$ cat src/rtl/mux_arb_n.sv
// N-channel valid/ready mux with a single registered output stage.
// The source is chosen either by the external index S or by a round-robin pointer.
module mux_arb_n #(
  parameter int unsigned WIDTH    = 8,
  parameter int unsigned CHANNELS = 4,
  parameter int unsigned SEL_W    = 2
) (
  input  logic                         CLK,
  input  logic                         RST_N,
  input  logic                         MODE,
  input  logic [SEL_W-1:0]             S,
  input  logic [CHANNELS-1:0]          IN_VALID,
  input  logic [CHANNELS*WIDTH-1:0]    IN_DATA,
  output logic [CHANNELS-1:0]          IN_READY,
  output logic                         OUT_VALID,
  output logic [WIDTH-1:0]             OUT_DATA,
  output logic [SEL_W-1:0]             OUT_SEL,
  input  logic                         OUT_READY
);

  typedef enum logic {
    SEL_FIXED = 1'b0,
    SEL_RR    = 1'b1
  } sel_mode_e;

  sel_mode_e        sel_mode;
  logic [SEL_W-1:0] ptr;
  logic [SEL_W-1:0] ptr_next;

  logic             fix_hit;
  logic             rr_lo_hit;
  logic             rr_hi_hit;
  logic [SEL_W-1:0] rr_lo_idx;
  logic [SEL_W-1:0] rr_hi_idx;

  logic             gnt_valid;
  logic [SEL_W-1:0] gnt_idx;
  logic             load;
  logic             take;
  logic [WIDTH-1:0] gnt_data;

  assign sel_mode = sel_mode_e'(MODE);
  assign load     = ~OUT_VALID | OUT_READY;

  // Wrapped search from ptr: prefer the lowest valid index at or above ptr,
  // otherwise fall back to the lowest valid index overall.
  always_comb begin
    fix_hit   = 1'b0;
    rr_lo_hit = 1'b0;
    rr_hi_hit = 1'b0;
    rr_lo_idx = '0;
    rr_hi_idx = '0;
    for (int unsigned k = 0; k < CHANNELS; k++) begin
      if (IN_VALID[k]) begin
        if (S == SEL_W'(k)) begin
          fix_hit = 1'b1;
        end
        if (!rr_lo_hit) begin
          rr_lo_hit = 1'b1;
          rr_lo_idx = SEL_W'(k);
        end
        if (!rr_hi_hit && (SEL_W'(k) >= ptr)) begin
          rr_hi_hit = 1'b1;
          rr_hi_idx = SEL_W'(k);
        end
      end
    end
  end

  always_comb begin
    gnt_valid = 1'b0;
    gnt_idx   = '0;
    unique case (sel_mode)
      SEL_FIXED: begin
        gnt_valid = fix_hit;
        gnt_idx   = S;
      end
      SEL_RR: begin
        gnt_valid = rr_lo_hit;
        gnt_idx   = rr_hi_hit ? rr_hi_idx : rr_lo_idx;
      end
      default: begin
        gnt_valid = 1'b0;
        gnt_idx   = '0;
      end
    endcase
  end

  assign take = gnt_valid & load & RST_N;

  always_comb begin
    IN_READY = '0;
    gnt_data = '0;
    for (int unsigned k = 0; k < CHANNELS; k++) begin
      if (gnt_idx == SEL_W'(k)) begin
        IN_READY[k] = take;
        gnt_data    = IN_DATA[k*WIDTH +: WIDTH];
      end
    end
  end

  always_comb begin
    if (32'(gnt_idx) == CHANNELS - 1) begin
      ptr_next = '0;
    end else begin
      ptr_next = gnt_idx + 1'b1;
    end
  end

  always_ff @(posedge CLK or negedge RST_N) begin
    if (!RST_N) begin
      OUT_VALID <= 1'b0;
      OUT_DATA  <= '0;
      OUT_SEL   <= '0;
      ptr       <= '0;
    end else begin
      if (take) begin
        OUT_VALID <= 1'b1;
        OUT_DATA  <= gnt_data;
        OUT_SEL   <= gnt_idx;
        if (sel_mode == SEL_RR) begin
          ptr <= ptr_next;
        end
      end else if (OUT_READY) begin
        OUT_VALID <= 1'b0;
      end
    end
  end

endmodule

$ cat config.mk
export PLATFORM = ihp-sg13g2
export DESIGN_NAME = mux_arb_n
export DESIGN_NICKNAME = d
export VERILOG_FILES = /design/src/rtl/mux_arb_n.sv
export SDC_FILE = /design/constraint.sdc
export NUM_CORES = 1
export LEC_CHECK = 0
export ABC_AREA = 1
export BUFFER_PORTS_ARGS = -buffer_cell sg13g2_buf_2
export CORE_MARGIN = 20
export CORE_UTILIZATION = 40
export CTS_CLUSTER_DIAMETER = 150
export DETAILED_ROUTE_END_ITERATION = 7
export PLACE_DENSITY = 0.7
export RECOVER_POWER = 25
export SLEW_MARGIN = 0
export SYNTH_ARGS = -nofsm -noshare
export SYNTH_HDL_FRONTEND = slang
export SYNTH_SLANG_ARGS = --single-unit
export TNS_END_PERCENT = 10
$ cat constraint.sdc
create_clock -name CLK -period 1.2 [get_ports CLK]
set_input_delay 0.24 -clock CLK [delete_from_list [all_inputs] [get_ports CLK]]
set_output_delay 0.24 -clock CLK [all_outputs]
set_load 0.03 [all_outputs]
==> impl_summary.md, run 1 <==
Clock network
The TritonCTS clock tree is built. The clock latency on the worst-skew pair is 0.17 ns. Counting along the longest clock path gives a buffer depth of 2.

Buffers inserted during clock tree synthesis total 3. The tree built by TritonCTS fans out to 13 sinks. CTS built an H-tree with a depth of 1. The clock tree root buffer cell is buf_2.

The clock-pin slew of the registers on the worst-case setup and hold paths is 0.08 ns. Buffers inserted to repair hold after CTS numbered 0.

Route
The number of DRC violations after detailed routing is 0. The number of vias per cell after detailed routing is 5.30. The vias after detailed routing is 1345. The total wire length after detailed routing is 5.63 mm.

The routed length on Metal2 is 3.08 mm. After detailed routing, the average wire length per cell comes to 22.2 um. The detail route stage leaves a number of antenna-violating nets equal to 0. The Metal3 wire length is 2.36 mm. The routed length on Metal4 is 191 um. The first detailed-routing pass ran for 4 iterations. The DRC violation total after the first TritonRoute iteration is 50.

Yosys
After technology mapping, the gate count stands at 152. Sorting the synthesized cells by area gives the leading types as dfrbpq_1 35%, nand3_1 14%, nand2_1 8.8%, a21oi_1 6.5%, nor2b_1 6.5%. The library cell with the largest summed area after synthesis is dfrbpq_1. The synthesized area divided by synthesized cell count is 12.0 um^2. The count of different cell masters after synthesis is 18. After synthesis the netlist holds a flip-flop and latch count of 13.

The net count after synthesis is 194. Of the post-synthesis cell area, the dominant cell type holds 0.350. The post-synthesis instance area is 1820 um^2. The share of the yosys chip area belonging to registers is 0.350. The number of synthesis warnings is 1.

GRT
The fraction of Metal4 tracks used by global routing is 0. Entering global routing, the biggest net connects 9 pins. The Metal2 demand-to-capacity share in global routing is 0.180. The most heavily used metal layer in global routing is Metal2. The combined global-route utilization of all metal layers is 0.0659. The via count of the first global-routing pass is 1306. The Metal3 usage is 0.0943. The initial antenna violation count was 0.

The wire length of the first global-routing pass is 8.27 mm. The global-route congestion overflow total is 0.

Worst setup path
The worst setup path is captured at a primary output. The maximum fanout count along the critical path is 5. At the worst endpoint, the arrival time is 1.12 ns. The required arrival time at the worst endpoint is 0.96 ns. The worst setup path is launched from a flip-flop.

The category of the most critical setup path is flip-flop to primary output.

STA
The transition time at the pin with the least slew margin is 0.230 ns. The clock period minus final worst setup slack is 1.36 ns. The relative slew slack is 0.908. The fmax is 0.735 GHz. In the finished design, the share of the clock period the worst path needs comes to 1.13. The final critical-path setup slack is -0.160 ns. The max-fanout violation count came to 0. The setup TNS is -1.06 ns. The setup violation total in the final timing report is 13. The max-slew violation count is 0. Setup repair after global routing could not meet its margin everywhere. The final number of hold-violating endpoints came to 0.

The worst clock skew is 0.00114 ns.

Floorplanning
In this run the horizontal extent of the chip is 107 um. For this floorplan the total number of well-tap instances is 0. The floorplan has 17 rows.

The die covers 11500 um^2. The area of the core region is 4320 um^2. The die is 107 um tall. 57 I/O pins were placed.

The effective utilization at floorplan is 0.421.

Final layout
Measured on the finished design, the core utilization comes to 0.661. The number of nets in the finished design is 297. Of the cells placed in the final design, the portion with a size suffix greater than 1 is 0.417. The number of antenna diodes in the final layout is 0.

The number of cells in the finished layout apart from fillers is 254. Relative to the synthesized area, the layout overhead comes to 56.8%.

Pwr
Power spread over the standard cell area amounts to 551 nW/um^2. The worst voltage drop across the vdd grid is 4.16 mV. The leakage power summed over all cells is 109 nW. The overall power consumption is 1.57 mW.

Status
The final reports fail on negative setup slack. The run finished, with violations left.

Hold path
The min-delay analysis places its worst path in the category input pin to flip-flop.

Placement
The HPWL after detailed placement is 4.47 mm. At the end of routability-driven placement, the weighted congestion stood at 0.517. In this run the tool buffered the top-level ports with 56 buffer cells.

The cell count after placement is 236.

Flow run
The number of violations of the max-capacitance limit is 0.
## stage by stage
stage | setup slack, ns | hold WS, ns | area, um^2
2_1_floorplan | -0.000215 | 0.300 | 1820
3_3_place_gp | -0.0460 | 0.288 | 2550
3_5_place_dp | -0.118 | 0.291 | 2550
4_1_cts | -0.108 | 0.224 | 2780
5_1_grt | -0.252 | 0.209 | 2850
6_report | -0.160 | 0.232 | 2850
## layout make-up
class                      instances  area [um^2]
sequential                        13          640
timing repair buffer             104          987
clock inverter                     1         5.44
clock buffer                       3         27.2
fill                             251         1460
inverter                          14         79.8
multi-input combinational        119         1110
## flip-flops by register name, indices dropped and copies added, names as in the netlist
register / cells
OUT_DATA: 8
OUT_VALID: 1
OUT_SEL: 2
ptr: 2
## cells in the final DEF (no fill, tap or decap)
master / instances
inv_2: 2
a21oi_2: 2
dfrbpq_2: 2
nor2b_2: 5
nand2_2: 11
nor2_2: 12
buf_1: 35
nand2b_1: 8
nor3_1: 1
nor2_1: 5
dfrbpq_1: 11
nor2b_1: 12
o21ai_1: 7
inv_1: 13
buf_2: 64
nand2_1: 15
nand3_1: 29
a21oi_1: 12
buf_8: 7
buf_4: 1
## logic make-up (layout without fill, tap and decap cells)
logic type / Yosys count / in the layout / share of synthesized area
and+or+nand+nor: 98 / 98 / 0.466
AOI/OAI and AO/OA: 21 / 21 / 0.108
buffers and inverters: 20 / 122 / 0.0768
DFF: 13 / 13 / 0.350
## worst paths after layout
check                           start     endpoint  slack [ns]  depth (start not counted)
max in group asynchronous       RST_N  OUT_DATA[2]        0.55                          3
min                         OUT_READY    OUT_VALID        0.23                          2
min in group asynchronous       RST_N       ptr[0]        0.42                          2
min reg2reg                OUT_SEL[1]   OUT_SEL[1]        0.31                          2
max reg2reg                    ptr[1]   OUT_SEL[1]       -0.12                         12
max                            ptr[1]  IN_READY[3]       -0.16                          7
## cells in the mapped netlist
master	number
nor2_1	15
buf_4	2
dfrbpq_1	13
nand2_1	22
nand2b_1	8
nand2_2	4
nor2b_1	13
nor2_2	2
nand3_1	29
buf_2	2
inv_1	13
nor2b_2	4
buf_1	2
o21ai_1	7
a21oi_1	13
nor3_1	1
inv_2	1
a21oi_2	1
## per-layer routing
| metal | vias up | part of all wire |
|---|---|---|
| Metal4 | 0 | 0.034 |
| Metal5 | - | 0 |
| Metal2 | 600 | 0.55 |
| Metal3 | 40 | 0.42 |
| Metal1 | 705 | - |
## what timing repair did
item / in CTS / in global routing
resized for setup: 25 / 14
setup endpoints to repair: 5 / 13
pin swaps: 9 / 17
setup buffers: 12 / 3
## where the power goes
part           internal, mW  switching, mW  total (mW)
clock                0.0530         0.0920       0.145
sequential            0.713         0.0413       0.754
combinational         0.319          0.354       0.673
total                  1.08          0.487        1.57
## critical path: stages, from the launching register on
cell      delay (ns)
dfrbpq_2        0.24
nand3_1         0.11
nor2_2          0.09
nor2_2          0.05
a21oi_2         0.16
nand2_2         0.10
nor2_2          0.09
buf_8           0.10
Power figures use the tool's default switching activity.
==> run 2: changes to the inputs <==
--- a/config.mk
+++ b/config.mk
@@ -12,9 +12,8 @@
 export CTS_CLUSTER_DIAMETER = 150
 export DETAILED_ROUTE_END_ITERATION = 7
 export PLACE_DENSITY = 0.7
-export RECOVER_POWER = 25
+export SETUP_SLACK_MARGIN = 0.05
 export SLEW_MARGIN = 0
 export SYNTH_ARGS = -nofsm -noshare
 export SYNTH_HDL_FRONTEND = slang
 export SYNTH_SLANG_ARGS = --single-unit
-export TNS_END_PERCENT = 10
==> run 2 against run 1 <==
Net effect: the flow still finishes with violations (negative setup slack); register-to-register slack improved by 0.13 ns; die area unchanged; combinational power decreased by 3.6%; design area decreased by 3.7%; clock skew increased by 0.00073 ns; first-iteration DRC count increased by 50%; routed wire length decreased by 5.4%; total power decreased by 1.4%; hold slack got worse by 0.026 ns; clock power increased by 3%; critical endpoint is now IN_READY[2]; largest cell class unchanged; highest routed layer unchanged.
==> impl_summary.md, run 2 (same netlist as run 1, synthesis figures left out) <==
Worst setup path
For this run, the slowest stage of the critical path takes 0.23 ns. The category of the most critical setup path is flip-flop to primary output. The required arrival time at the worst endpoint is 0.96 ns. At the worst endpoint, the arrival time is 1.08 ns. The worst path buffer plus inverter count is 1.

Among the stages of the critical path, the cell type that occurs most often is nand2_2. In this run the worst path has a maximum fanout of 5. Broken down by cell family, the worst path's largest delay share belongs to simple AND/OR/NAND/NOR gates. The signal on the critical path passes through nand2_1 > nand2_2 > nand2_2 > nand2_2 > a21oi_2 > nand2_2 > nor2_2 > buf_8. The worst setup path is captured at a primary output. STA classifies the critical path startpoint as a flip-flop. On the critical path, the stage with the largest delay is an instance of dfrbpq_2.

Floorplanning
The area enclosed by the die boundary is 11500 um^2. The number of ports placed on the die boundary is 57. In this run the core area contains 17 standard-cell rows. The die is 107 um tall. In this run the horizontal extent of the chip is 107 um.

The core region is 4320 um^2. The initial utilization of the core area, before any placement, comes to 0.421. The flow inserted 0 tap cells.

Placement
Including well taps, the total number of placed cells is 231. The HPWL after detailed placement is 4.40 mm. In this run the tool buffered the top-level ports with 56 buffer cells. The final RePlAce weighted congestion is 0.520.

Final layout
The largest register by flop count is OUT_DATA. Summing all multi-input logic gate instances after layout gives 1130 um^2. Leaving out fill and tap cells, the most frequent cells in the layout are 61 x buf_2, 29 x nand3_1, 24 x buf_1. After filler insertion, the fill cell instance count of the layout stands at 266. In the final layout, the registers with the most flip-flops are OUT_DATA: 8 flops, OUT_SEL: 2 flops, ptr: 2 flops. The register with the most flip-flops in the layout has 8 of them. Measured on the finished design, the core utilization comes to 0.637. The area overhead of the layout relative to synthesis is 51.0%.

The number of cells in the finished layout apart from fillers is 239. The area of all sequential standard cells is 640 um^2. The share of final-layout standard cells stronger than drive strength 1 is 0.444.

0 antenna diodes ended up in the layout. The number of nets in the finished design is 282. The library cell used most frequently in the layout, excluding fill and tap cells, is buf_2.

STA
The relative slew slack is 0.907. The setup violation total in the final timing report is 4. The max-slew violation count is 0. The clock period minus final worst setup slack is 1.32 ns. At the pin with the least slew margin, the transition time is 0.234 ns. Setup repair after global routing could not meet its margin everywhere. The max-fanout violation count is 0. The fmax is 0.757 GHz. The worst clock skew is 0.00188 ns. The final critical-path setup slack is -0.122 ns. The share of the clock period used by the worst path after layout is 1.10. The final number of hold-violating endpoints is 0.

Route
In the detailed route, the total length drawn on Metal4 is 158 um. The final routed wire length divided by cell count is 22.3 um. After detailed routing, the number of vias per cell comes to 5.19. The vias after detailed routing is 1240. Summed over all nets, wire length on Metal3 after detailed routing comes to 2.27 mm. The total wire length after detailed routing is 5.33 mm. The total iterations of the first detailed-routing run is 4. After detailed routing, the wire length on Metal2 is 2.90 mm.

The DRC violation total after the first TritonRoute iteration is 75. In the routed design, unresolved DRC markers number 0. The count of nets left with antenna violations after detail routing is 0.

Clock network
The maximum level of the CTS H-tree is 1. Clock tree synthesis found a total of 13 sinks. Clock-pin slew was measured on the worst setup and hold paths at 0.08 ns. The TritonCTS clock tree is built. The clock latency on the worst-skew pair is 0.17 ns. The clock passes through at most 2 buffers. The clock tree root buffer cell is buf_2. In this run, CTS created clock tree buffers numbering 3.

Status
The run finished, with violations left. The checks that failed: negative setup slack.

GRT
The via count of the first global-routing pass is 1302. The initial antenna violation count came to 0. After global routing the overflow that remains totals 0. The first global-routing pass estimated 8.01 mm of wire. The pin count of the biggest net entering global routing is 9. Across every metal layer, demand over resource in global routing totals 0.0635.

Flow run
Max-cap violations in this run came to 0.

Pwr
The cell area power density is 564 nW/um^2. The overall power consumption is 1.55 mW. The worst voltage drop across the vdd grid is 4.50 mV. The leakage power summed over all cells is 113 nW.

Hold path
The class of the most critical hold timing path is input pin to flip-flop.
==> run 2: timing repair <==
item | in CTS | in global routing
pin swaps | 3 | 7
hold buffers | 0 | 0
resized for setup | 28 | 9
setup endpoints to repair | 12 | 13
setup buffers | 6 | 1
==> run 2: stage by stage <==
| step | instance area, um^2 | setup slack (ns) | setup TNS, ns | hold WS (ns) |
|---|---|---|---|---|
| after floorplan | 1830 | 0.0346 | 0 | 0.300 |
| after global placement | 2530 | -0.0430 | -0.246 | 0.286 |
| after detailed placement | 2530 | -0.0857 | -0.644 | 0.291 |
| after CTS | 2740 | -0.0808 | -0.363 | 0.208 |
| after global routing | 2750 | -0.203 | -1.40 | 0.212 |
| final | 2750 | -0.122 | -0.437 | 0.206 |
==> run 2: worst paths after layout <==
path | slack [ns] | depth (start not counted) | start | endpoint
hold reg to reg | 0.32 | 2 | OUT_SEL[1] | OUT_SEL[1]
hold / removal | 0.21 | 2 | OUT_READY | OUT_VALID
max in group asynchronous | 0.38 | 4 | RST_N | OUT_DATA[3]
setup / recovery | -0.12 | 8 | ptr[1] | IN_READY[2]
min in group asynchronous | 0.35 | 2 | RST_N | OUT_DATA[2]
setup reg to reg | 0.01 | 12 | ptr[1] | OUT_DATA[6]
==> run 2: power breakdown <==
| part | total [mW] | internal [mW] | switching (mW) |
|---|---|---|---|
| clock | 0.149 | 0.0531 | 0.0957 |
| sequential | 0.752 | 0.712 | 0.0393 |
| combinational | 0.649 | 0.300 | 0.349 |
==> run 2: layout make-up <==
type | count | area share
sequential | 13 | 0.233
clock buffer | 3 | 0.00990
inverter | 14 | 0.0290
timing repair buffer | 89 | 0.315
clock inverter | 1 | 0.00198
multi-input combinational | 119 | 0.411
==> run 2: per-layer routing <==
metal,part of all wire,global-route usage,vias up
Metal1,-,-,676
Metal2,0.54,0.167,533
Metal3,0.43,0.0963,31
Metal4,0.030,0,0
Metal5,0,0,-
==> run 2: worst register-to-register path, stage delays in order, from the launching register on <==
cell	delay (ns)
dfrbpq_2	0.23
nor2_2	0.08
nand2_2	0.07
nor2_2	0.06
nor2_2	0.04
nand2_2	0.04
nand2_2	0.08
buf_2	0.12
nor2_2	0.08
buf_8	0.10
a21oi_1	0.06
nor2b_1	0.09
nor2b_2	0.04
==> run 3: changes to the inputs <==
--- a/config.mk
+++ b/config.mk
@@ -11,7 +11,7 @@
 export CORE_UTILIZATION = 40
 export CTS_CLUSTER_DIAMETER = 150
 export DETAILED_ROUTE_END_ITERATION = 7
-export PLACE_DENSITY = 0.7
+export PLACE_DENSITY = 0.75
 export SETUP_SLACK_MARGIN = 0.05
 export SLEW_MARGIN = 0
 export SYNTH_ARGS = -nofsm -noshare
==> run 3 against run 2 <==
Net effect: the flow still finishes with violations (negative setup slack); routed wire length is 5.2% higher; sequential power barely moved; hold slack worse by 0.0045 ns; die area is the same; design area increased by 0.99%; cell count rose by 2.9%; clock skew rose by 0.0053 ns; non-clock buffer count increased by 7; highest routed layer unchanged; clock power is essentially flat; largest cell class unchanged; global-route usage grew 0.45 points; fmax decreased by 2.4%.
==> impl_summary.md, run 3 (same netlist as run 1, synthesis figures left out) <==
Placement
Port buffering added 56 buffers. The HPWL after detailed placement is 4.46 mm. Routability-driven placement finished with a final weighted congestion of 0.550.

Clock network
The hold buffer count at CTS is 0. The buffer depth of the longest clock path is 2. In this run, CTS created clock tree buffers numbering 3. TritonCTS built the clock tree. The clock latency on the worst-skew pair is 0.18 ns.

Clock-pin slew was measured on the worst setup and hold paths at 0.08 ns. The clock tree root buffer cell is buf_2. The clock sink count is 13. CTS built an H-tree with a depth of 1.

Worst setup path
The required arrival time at the worst endpoint is 0.96 ns. Data arrives at the worst endpoint at 1.11 ns. The worst setup path is of the flip-flop to primary output kind. The worst setup path is launched from a flip-flop. The maximum fanout count along the critical path is 5. STA classifies the critical path endpoint as a primary output.

Final layout
The net count of the finished layout is 289. In the layout the commonest cells are 60 x buf_2, 33 x buf_1, 29 x nand3_1. The number of antenna repair diodes is 0. The largest register by flop count is OUT_DATA. The share of final-layout standard cells stronger than drive strength 1 is 0.423. From synthesis to final layout, the design area changed by 52.5%. At the end of the flow the core is filled with cells to 0.643.

The number of flip-flops under the largest register name is 8. The largest registers in the layout are OUT_DATA: 8 flops, OUT_SEL: 2 flops, ptr: 2 flops. The most common library cell in the layout ignoring fill and taps is buf_2.

Pwr
Summed over all cells, the static leakage comes to 113 nW. Dividing total power by cell area gives a power density of 561 nW/um^2. The worst voltage drop across the vdd grid is 5.91 mV.

GRT
The combined global-route utilization of all metal layers is 0.0680. The wire length of the first global-routing pass is 8.66 mm. Summed over all layers, the global routing overflow is 0.

Entering global routing, the biggest net connects 9 pins. The via count of the first global-routing pass is 1338. The initial antenna violation count was 0.

Route
The routed length on Metal4 is 216 um. The top routing layer in use is Metal4. The detailed router finished its first iteration with 93 violations. The vias after detailed routing is 1298. Summed over all nets, wire length on Metal3 after detailed routing comes to 2.27 mm. Wires add up to 5.60 mm.

For this run, design rule violations remaining after detail routing come to 0. The number of vias per cell after detailed routing is 5.28. The final routed wire length divided by cell count is 22.8 um. The count of nets left with antenna violations after detail routing is 0. The first TritonRoute pass finished after 4 iterations. The detailed router put a total of 3.11 mm of wire on Metal2.

STA
The setup TNS is -1.16 ns. Setup repair after global routing could not meet its margin everywhere. The transition time at the pin with the least slew margin is 0.236 ns.

The max-slew violation count was 0. The worst clock skew is 0.00715 ns. The clock period minus final worst setup slack is 1.35 ns. Of the available clock period, the critical path in the final layout requires 1.13. Once routing completed, OpenROAD measured the worst setup slack at -0.154 ns. The fmax is 0.739 GHz.

The max-fanout violation count is 0. The final number of hold-violating endpoints came to 0. The relative slew slack is 0.906. The setup violation total in the final timing report is 12.

Floorplanning
The total area inside the core boundary comes to 4320 um^2. The number of tap instances is 0. The floorplan has 17 rows.

For this configuration, the core starts out at a cell density of 0.421. The width of the chip is 107 um. The area enclosed by the die boundary is 11500 um^2. The chip height is 107 um. 57 I/O pins were placed.

Status
The run finished, with violations left. The final reports fail on negative setup slack.

Flow run
The tool flagged a number of max-cap violations equal to 0.

Hold path
The class of the most critical hold timing path is input pin to flip-flop.
[run 3: changes by cell type in the layout (fill, tap and decap cells not counted), sizes merged]
cell / change
buf: +7
[run 3: cell type report]
| class | instances | area, um^2 |
|---|---|---|
| clock inverter | 1 | 5.44 |
| inverter | 14 | 79.8 |
| timing repair buffer | 96 | 889 |
| multi-input combinational | 119 | 1130 |
| clock buffer | 3 | 27.2 |
| fill | 248 | 1540 |
| sequential | 13 | 640 |
[run 3: metal layers]
metal	vias up	track usage
Metal1	690	-
Metal2	568	0.185
Metal3	40	0.0963
Metal4	0	0.00303
Metal5	-	0
[run 3: final timing paths]
check / slack [ns] / start / cells after the start / endpoint
max: -0.15 / ptr[1] / 8 / IN_READY[3]
max in group asynchronous: 0.46 / RST_N / 3 / OUT_DATA[6]
min: 0.20 / OUT_READY / 2 / OUT_VALID
min in group asynchronous: 0.44 / RST_N / 2 / OUT_DATA[4]
max reg2reg: -0.09 / ptr[1] / 14 / OUT_DATA[1]
min reg2reg: 0.32 / OUT_SEL[1] / 2 / OUT_SEL[1]
[run 3: metrics by stage]
stage / hold WS [ns] / power (mW) / setup WS [ns] / cell area [um^2] / std cells
4_1_cts: 0.207 / 1.53 / -0.113 / 2730 / 244
6_report: 0.202 / 1.56 / -0.154 / 2780 / 246
3_3_place_gp: 0.287 / 1.32 / -0.0352 / 2510 / 231
3_5_place_dp: 0.291 / 1.33 / -0.0856 / 2510 / 231
5_1_grt: 0.206 / 1.63 / -0.258 / 2780 / 246
2_1_floorplan: 0.300 / 1.11 / 0.0346 / 1830 / 152
[run 3: report_power, final]
part	switching, mW	internal [mW]
Combinational	0.355	0.301
Clock	0.0956	0.0531
Sequential	0.0409	0.713
[run 3: repair_timing]
item / CTS / global route
setup buffers: 10 / 2
gates resized for setup: 28 / 5
setup endpoints to repair: 12 / 13
pin swaps: 9 / 8
[run 3: critical path: stages, from the launching register on]
cell	delay, ns
dfrbpq_2	0.24
nor2_2	0.05
buf_1	0.08
a21oi_2	0.07
nand2_2	0.06
a21oi_2	0.14
nand2_1	0.12
nor2_2	0.06
buf_2	0.12
